<file path="config.mk">
export PLATFORM = asap7
export DESIGN_NAME = instr_fetch_unit
export DESIGN_NICKNAME = d
export VERILOG_FILES = /design/src/rtl/instr_fetch_unit.sv
export SDC_FILE = /design/constraint.sdc
export NUM_CORES = 1
export LEC_CHECK = 0
export ABC_AREA = 1
export BUFFER_PORTS_ARGS = -buffer_cell BUFx2_ASAP7_75t_R
export CAP_MARGIN = 30
export CELL_PAD_IN_SITES_DETAIL_PLACEMENT = 1
export CELL_PAD_IN_SITES_GLOBAL_PLACEMENT = 1
export CORE_MARGIN = 3
export CORE_UTILIZATION = 44
export CORNER = BC
export DETAILED_ROUTE_END_ITERATION = 10
export PLACE_DENSITY = 0.91
export SLEW_MARGIN = 20
export SYNTH_ARGS = -nofsm -noshare
export SYNTH_HDL_FRONTEND = slang
export SYNTH_SLANG_ARGS = --single-unit
</file>
<file path="constraint.sdc">
# times in ps, capacitances in fF
create_clock -name clk -period 415 [get_ports clk]
set_clock_uncertainty 10 [all_clocks]
set_input_delay 124.5 -clock clk [delete_from_list [all_inputs] [get_ports clk]]
set_output_delay 124.5 -clock clk [all_outputs]
set_load 10 [all_outputs]
</file>
<file path="src/rtl/instr_fetch_unit.sv">
// instr_fetch_unit: fetches 16/48-bit instructions from RAM and hands them to decode over valid/ready
module instr_fetch_unit #(
  parameter int ADDR_WIDTH = 32,
  parameter logic [ADDR_WIDTH-1:0] RESET_PC = '0
) (
  input  logic                  clk,
  input  logic                  rst_n,
  output logic [ADDR_WIDTH-1:0] mem_addr,
  output logic                  mem_rd_en,
  input  logic [47:0]           mem_data_in,
  input  logic                  redirect_valid,
  input  logic [ADDR_WIDTH-1:0] redirect_pc,
  output logic                  instr_valid,
  input  logic                  instr_ready,
  output logic [47:0]           instr_data,
  output logic [ADDR_WIDTH-1:0] instr_pc,
  output logic                  instr_is_long,
  output logic                  misalign_err
);
  typedef enum logic [1:0] {S_IDLE, S_REQ, S_RESP, S_HOLD} state_t;
  state_t state, state_nxt;
  logic [ADDR_WIDTH-1:0] pc;
  logic [15:0] hw;
  logic is_long;
  assign mem_addr = pc;
  assign hw       = mem_data_in[47:32];
  assign is_long  = hw[15];
  // state register
  always_ff @(posedge clk or negedge rst_n)
    if (!rst_n) state <= S_IDLE;
    else        state <= state_nxt;
  // next state: a redirect always restarts fetch from the request phase
  always_comb
    state_nxt = redirect_valid     ? S_REQ  :
                state == S_IDLE    ? S_REQ  :
                state == S_REQ     ? S_RESP :
                state == S_RESP    ? S_HOLD :
                instr_ready        ? S_RESP : S_HOLD;
  // read issue: on the request phase, or back-to-back when decode takes the held instruction
  always_comb
    mem_rd_en = !redirect_valid && (state == S_REQ || (state == S_HOLD && instr_ready));
  // pc, presented instruction and sticky misalignment flag
  always_ff @(posedge clk or negedge rst_n)
    if (!rst_n) begin
      pc            <= RESET_PC;
      instr_valid   <= 1'b0;
      instr_data    <= '0;
      instr_pc      <= '0;
      instr_is_long <= 1'b0;
      misalign_err  <= 1'b0;
    end else if (redirect_valid) begin
      pc           <= {redirect_pc[ADDR_WIDTH-1:1], 1'b0};
      instr_valid  <= 1'b0;
      misalign_err <= misalign_err | redirect_pc[0];
    end else if (state == S_RESP) begin
      instr_data    <= is_long ? mem_data_in : {hw, 32'h0};
      instr_pc      <= pc;
      instr_is_long <= is_long;
      instr_valid   <= 1'b1;
      pc            <= pc + ADDR_WIDTH'(is_long ? 6 : 2);
    end else if (state == S_HOLD && instr_ready) begin
      instr_valid <= 1'b0;
    end
endmodule

</file>
==> results of run 1 <==
-- final cells by class --
class                      count  area (um2)  area share
sequential                   114       43.22      0.3778
multi-input combinational    335       36.00      0.3147
timing repair buffer         203       15.00      0.1311
inverter                     133       6.051     0.05289
tie                          116       5.074     0.04435
clock buffer                  18       3.601     0.03148
tap                          102       2.974     0.02600
clock inverter                14       2.479     0.02167
-- flip-flops by register name, indices dropped and copies added, names as in the netlist --
| name | cells |
|---|---|
| misalign_err | 1 |
| instr_data | 47 |
| instr_pc | 31 |
| state | 2 |
| mem_addr | 31 |
| instr_is_long | 1 |
| instr_valid | 1 |
-- per-stage QoR --
step                      hold slack (ps)  setup WS [ps]  power (uW)  instances    util
after floorplan                     26.96          99.09        1077        730       -
after global placement              27.80          49.32        1247       1003  0.5581
after detailed placement            28.47          47.80        1254       1003  0.5581
after CTS                           28.73          79.33        1740       1035  0.5894
after global routing                30.45          77.00        1779       1035  0.5894
final                               28.55          79.20        1728       1035  0.5894
-- layer usage --
layer	vias up	global-route usage	wire (um)
M7	-	0	0
M6	0	0	0
M5	4	0.04016	229
M4	145	0.04769	335
M3	398	0.1445	1184
M2	3734	0.1469	878
M1	2457	-	-
-- layout by cell type (no fill, tap or decap), types with 4 or more instances in the layout --
| cell type | netlist | layout |
|---|---|---|
| AOI22x1 | 5 | 5 |
| TIEHIx1 | 1 | 114 |
| AO22x1 | 44 | 44 |
| NAND2x1 | 48 | 48 |
| BUFx2 | 20 | 197 |
| NOR2x2 | 7 | 7 |
| OAI21x1 | 18 | 18 |
| AND2x2 | 10 | 10 |
| NOR2x1 | 62 | 62 |
| CKINVDCx5p33 | 0 | 4 |
| DFFASRHQNx1 | 114 | 114 |
| AND3x1 | 20 | 20 |
| NAND3x1 | 8 | 8 |
| NAND2x2 | 7 | 7 |
| INVx5 | 0 | 6 |
| OR4x1 | 6 | 6 |
| AO21x1 | 54 | 54 |
| INVx1 | 126 | 126 |
| BUFx3 | 5 | 4 |
| BUFx10 | 0 | 16 |
| AOI21x1 | 17 | 17 |
-- kinds of logic (layout without fill, tap and decap cells) --
| kind of cell | Yosys count | count (layout) | synth area share |
|---|---|---|---|
| flip-flops | 114 | 114 | 0.4902 |
| buffers and inverters | 165 | 368 | 0.1004 |
| other | 2 | 116 | 0.0009924 |
| AO/OA/AOI/OAI | 153 | 153 | 0.1962 |
| AND/OR/NAND/NOR | 179 | 179 | 0.2063 |
| adder cells (fa/ha/maj) | 1 | 1 | 0.002316 |
| XOR/XNOR | 2 | 2 | 0.003639 |
-- worst max-delay path, cell delays in order --
cell and delay, ps:
BUFx2 14, INVx3 13, AND2x2 19, BUFx2 26
-- where the power goes --
| group | total [uW] | internal, uW | switching, uW |
|---|---|---|---|
| sequential | 515 | 465 | 50.0 |
| combinational | 726 | 195 | 531 |
| clock | 487 | 270 | 217 |
| total | 1730 | 931 | 797 |
-- worst max-delay path by stage --
stage / from / to / slack [ps]
2_1_floorplan: redirect_valid / mem_rd_en / 99
3_3_place_gp: redirect_valid / mem_addr[12]$_DFFE_PN0P_ / 49
3_5_place_dp: redirect_valid / mem_addr[12]$_DFFE_PN0P_ / 48
4_1_cts: redirect_valid / mem_rd_en / 79
5_1_grt: redirect_valid / mem_rd_en / 77
6_report: redirect_valid / mem_rd_en / 79
==> results.md, run 1 <==
- Post-DRT Antenna Nets: 0
- Post-synth top cells: 126 x INVx1, 114 x DFFASRHQNx1, 62 x NOR2x1
- Largest net degree at the start of global routing: 64
- Leak Pwr: 0.04905 uW
- Vias/cell: 6.510
- Number of diodes: 0
- Die footprint: 406.2 um2
- TritonCTS clock tree: done
- Final period utilization: 0.8092
- R2R Path Start: mem_addr[1]$_DFFE_PN0P_
- Post-synthesis sequential area ratio: 0.4902
- CTS Root Cell: BUFx4
- First-pass DRT Iterations: 4
- Skew-Pair Late Insertion Delay: 64 ps
- Share of layout cells above drive strength 1: 0.2990
- Placed Area: 108.3 um2
- Die width: 20.15 um
- Synth Warn #: 1
- H-Tree Level Count: 4
- Crit Path Max Fanout: 8
- Top achievable clock speed: 2978 MHz
- Worst Path Arrival: 201 ps
- Worst Setup Start Kind: input pin
- Total congestion overflow: 0
- Hold path start: instr_pc[13]$_DFFE_PN0P_
- Post_cts resized: 0
- Peak VDD IR: 3870 uV
- Max-capacitance violation count: 0
- Total number of vias: 6,738
- Post-Syn Instances: 616
- Num CTS Buffers: 17
- Most numerous cell in the Yosys netlist: INVx1
- Iter 0 DRT Violations: 151
- Placer Congestion: 0.5553
- Netlist Area Pre-Place: 88.15 um2
- Setup Crit Path Kind: in -> out
- Fin. max-slew vios: 0
- Die height: 20.15 um
- Post-layout min period: 335.8 ps
- Ys async rst share: 1.000
- WL final: 2627 um
- Worst-Margin Slew: 135.4 ps
- FF-to-FF End: mem_addr[25]$_DFFE_PN0P_
- Yosys top cell area share: 0.4902
- Layout Nets: 1,005
- RSZ-0062 raised after global routing: false
- Main flop type after synthesis: DFFASRHQNx1
- Yosys cell types: 41
- # setup viols final: 0
- First-pass GRT wire length: 3879 um
- Pwr Density: 15,110 nW/um2
- Slew margin rel.: 0.5767
- Hold depth: 1
- CTS Buffer Depth: 2
- Area leader, netlist: DFFASRHQNx1
- Number of port buffers: 197
- Setup bufs post-CTS: 0
- Hold Buf Count CTS: 0
- Post-Syn Area per Cell: 0.1431 um2
- Synth Register Bits: 114
- Drt drc: 0
- Io pins: 200
- Clk slew on worst S/H paths: 12 ps
- FILL cells: 1,450
- Design area: 114.4 um2
- Worst reg2reg path depth: 10
- Hold Vio Cnt, Final: 0
- Rows: 51
- CP required: 281 ps
- Hold path endpoint: instr_pc[13]$_DFFE_PN0P_
- Setup tns final: 0 ps
- GRT Util Overall: 0.07673
- Status: complete, no violations
- Starting Density: 0.4542
- Vias in the first global route: 6,580
- Worst Setup End Kind: primary output
- R2R setup slack: 161 ps
- Core area: 194.1 um2
- WL per Instance: 2.538 um
- Hold WC Path Type: reg -> reg
- Area grow syn2layout: 29.77%
- DP HPWL: 2077 um
- Ranking of synthesized cells by area: DFFASRHQNx1 49%, AO22x1 6.5%, INVx1 6.3%
- Clock sink count: 114
No activity file was read; power rests on OpenSTA's default activity.
==> run 2, diff against run 1 <==
CORE_UTILIZATION = 42   (was 44)
PLACE_DENSITY = 0.87   (was 0.91)
clock period = 330 ps   (was 415 ps; I/O delays follow)
==> results.md, run 2 (synthesized netlist as in run 1, its figures left out) <==
- Status: complete, no violations
- Worst-Margin Slew: 221.4 ps
- Peak VDD IR: 5583 uV
- Worst Setup End Kind: primary output
- Area grow syn2layout: 30.45%
- TritonCTS clock tree: done
- Critical-path cell list: BUFx2, INVx3, AND2x2, BUFx2
- Hold WC Path Type: reg -> reg
- Slowest stage delay, CP: 26 ps
- Largest net degree at the start of global routing: 116
- Slew margin rel.: 0.3080
- Hold Vio Cnt, Final: 0
- R2R setup slack: 61 ps
- Io pins: 200
- Starting Density: 0.4355
- Layout Nets: 1,006
- GRT Util Overall: 0.07481
- CP endpoint: mem_rd_en
- Die footprint: 419.7 um2
- M4 Routed Length: 324 um
- Most common cell after layout, fill and taps aside: BUFx2
- Vias in the first global route: 6,566
- Core area: 202.4 um2
- Iter 0 DRT Violations: 177
- # setup viols final: 0
- WL final: 2646 um
- Number of port buffers: 197
- M3 WL post-DR: 1147 um
- Worst Path Arrival: 180 ps
- Placer Congestion: 0.5310
- Share of layout cells above drive strength 1: 0.2998
- Fin Hold WS: 29.92 ps
- Post-DRT Antenna Nets: 0
- Setup tns final: 0 ps
- Clock sink count: 114
- RSZ-0062 raised after global routing: false
- Instance count on the critical path: 4
- WP buf/inv: 3
- Critical path's most frequent cell: BUFx2
- CTS Buffer Depth: 2
- DP HPWL: 2082 um
- Clk slew on worst S/H paths: 12 ps
- Fin util: 0.5681
- Biggest register: instr_data
- Rows: 52
- Final period utilization: 0.8747
- Total number of vias: 6,734
- Post-layout min period: 288.7 ps
- Num CTS Buffers: 17
- Largest register FFs: 47
- Critical path origin: redirect_valid
- Die height: 20.49 um
- Worst Setup Start Kind: input pin
- CTS Root Cell: BUFx4
- WL per Instance: 2.549 um
- FF-to-FF End: mem_addr[30]$_DFFE_PN0P_
- Hold Buf Count CTS: 0
- Total congestion overflow: 0
- Worst reg2reg path depth: 6
- Skew-Pair Late Insertion Delay: 63 ps
- Number of diodes: 0
- Pwr Density: 19,050 nW/um2
- R2R Path Start: state[0]$_DFF_PN0_
- Crit Path Max Fanout: 8
- Vias/cell: 6.487
- First-pass GRT wire length: 3862 um
- CP required: 221 ps
- Die width: 20.49 um
- Post_cts resized: 0
- Top achievable clock speed: 3464 MHz
- Slowest-stage cell, CP: BUFx2
- M2 WL: 913 um
- First-pass DRT Iterations: 4
- Leak Pwr: 0.05000 uW
- Commonest non-fill, non-tap cells in the layout: 197 x BUFx2, 126 x INVx1, 114 x DFFASRHQNx1, 114 x TIEHIx1, 62 x NOR2x1
- Max-capacitance violation count: 0
- Setup Crit Path Kind: in -> out
- Fin. max-slew vios: 0
- Drt drc: 0
- H-Tree Level Count: 4
- Largest delay share family, worst path: buffers and inverters
- Setup bufs post-CTS: 0
-- run 2: changes by cell type in the layout (fill, tap and decap cells not counted) --
cell	change
BUFx3	+1
BUFx12	+1
INVx3	-1
BUFx24	+1
BUFx6f	-1
-- run 2: per-stage QoR --
| step | setup slack [ps] | total power, uW | instances | instance area [um2] |
|---|---|---|---|---|
| detailed placement | 35.64 | 1579 | 1006 | 108.8 |
| global route | 34.33 | 2259 | 1038 | 115.0 |
| finish | 41.35 | 2191 | 1038 | 115.0 |
| floorplan | 62.79 | 1355 | 730 | 93.14 |
| CTS | 40.47 | 2209 | 1038 | 115.0 |
| global placement | 39.11 | 1570 | 1006 | 108.8 |
-- run 2: area by class of cell --
type                            count  area [um2]
Timing Repair Buffer              204       15.38
Tie cell                          116       5.074
Sequential cell                   114       43.22
Tap cell                          104       3.033
Clock inverter                     13       2.406
Clock buffer                       19       3.835
Multi-Input combinational cell    335       36.00
Inverter                          133       6.051
Fill cell                        1505       87.44
-- run 2: worst min path at each step --
stage                                  start                       end  slack, ps  depth (start not counted)
global placement    instr_pc[13]$_DFFE_PN0P_  instr_pc[13]$_DFFE_PN0P_         29                          1
global route        instr_pc[13]$_DFFE_PN0P_  instr_pc[13]$_DFFE_PN0P_         31                          1
CTS                 instr_pc[13]$_DFFE_PN0P_  instr_pc[13]$_DFFE_PN0P_         30                          1
detailed placement  instr_pc[13]$_DFFE_PN0P_  instr_pc[13]$_DFFE_PN0P_         29                          1
floorplan           instr_pc[13]$_DFFE_PN0P_  instr_pc[13]$_DFFE_PN0P_         27                          1
finish              instr_pc[13]$_DFFE_PN0P_  instr_pc[13]$_DFFE_PN0P_         30                          1
-- run 2: layer usage --
metal	vias to the layer above	part of all wire	GRT usage
M1	2458	-	-
M2	3686	0.35	0.1468
M3	430	0.43	0.1385
M4	158	0.12	0.04163
M5	2	0.098	0.04308
M6	0	0	0
M7	-	0	0
-- run 2: where the power goes --
group | switching (uW) | internal [uW]
sequential | 63.2 | 586
clock | 270 | 358
combinational | 666 | 248
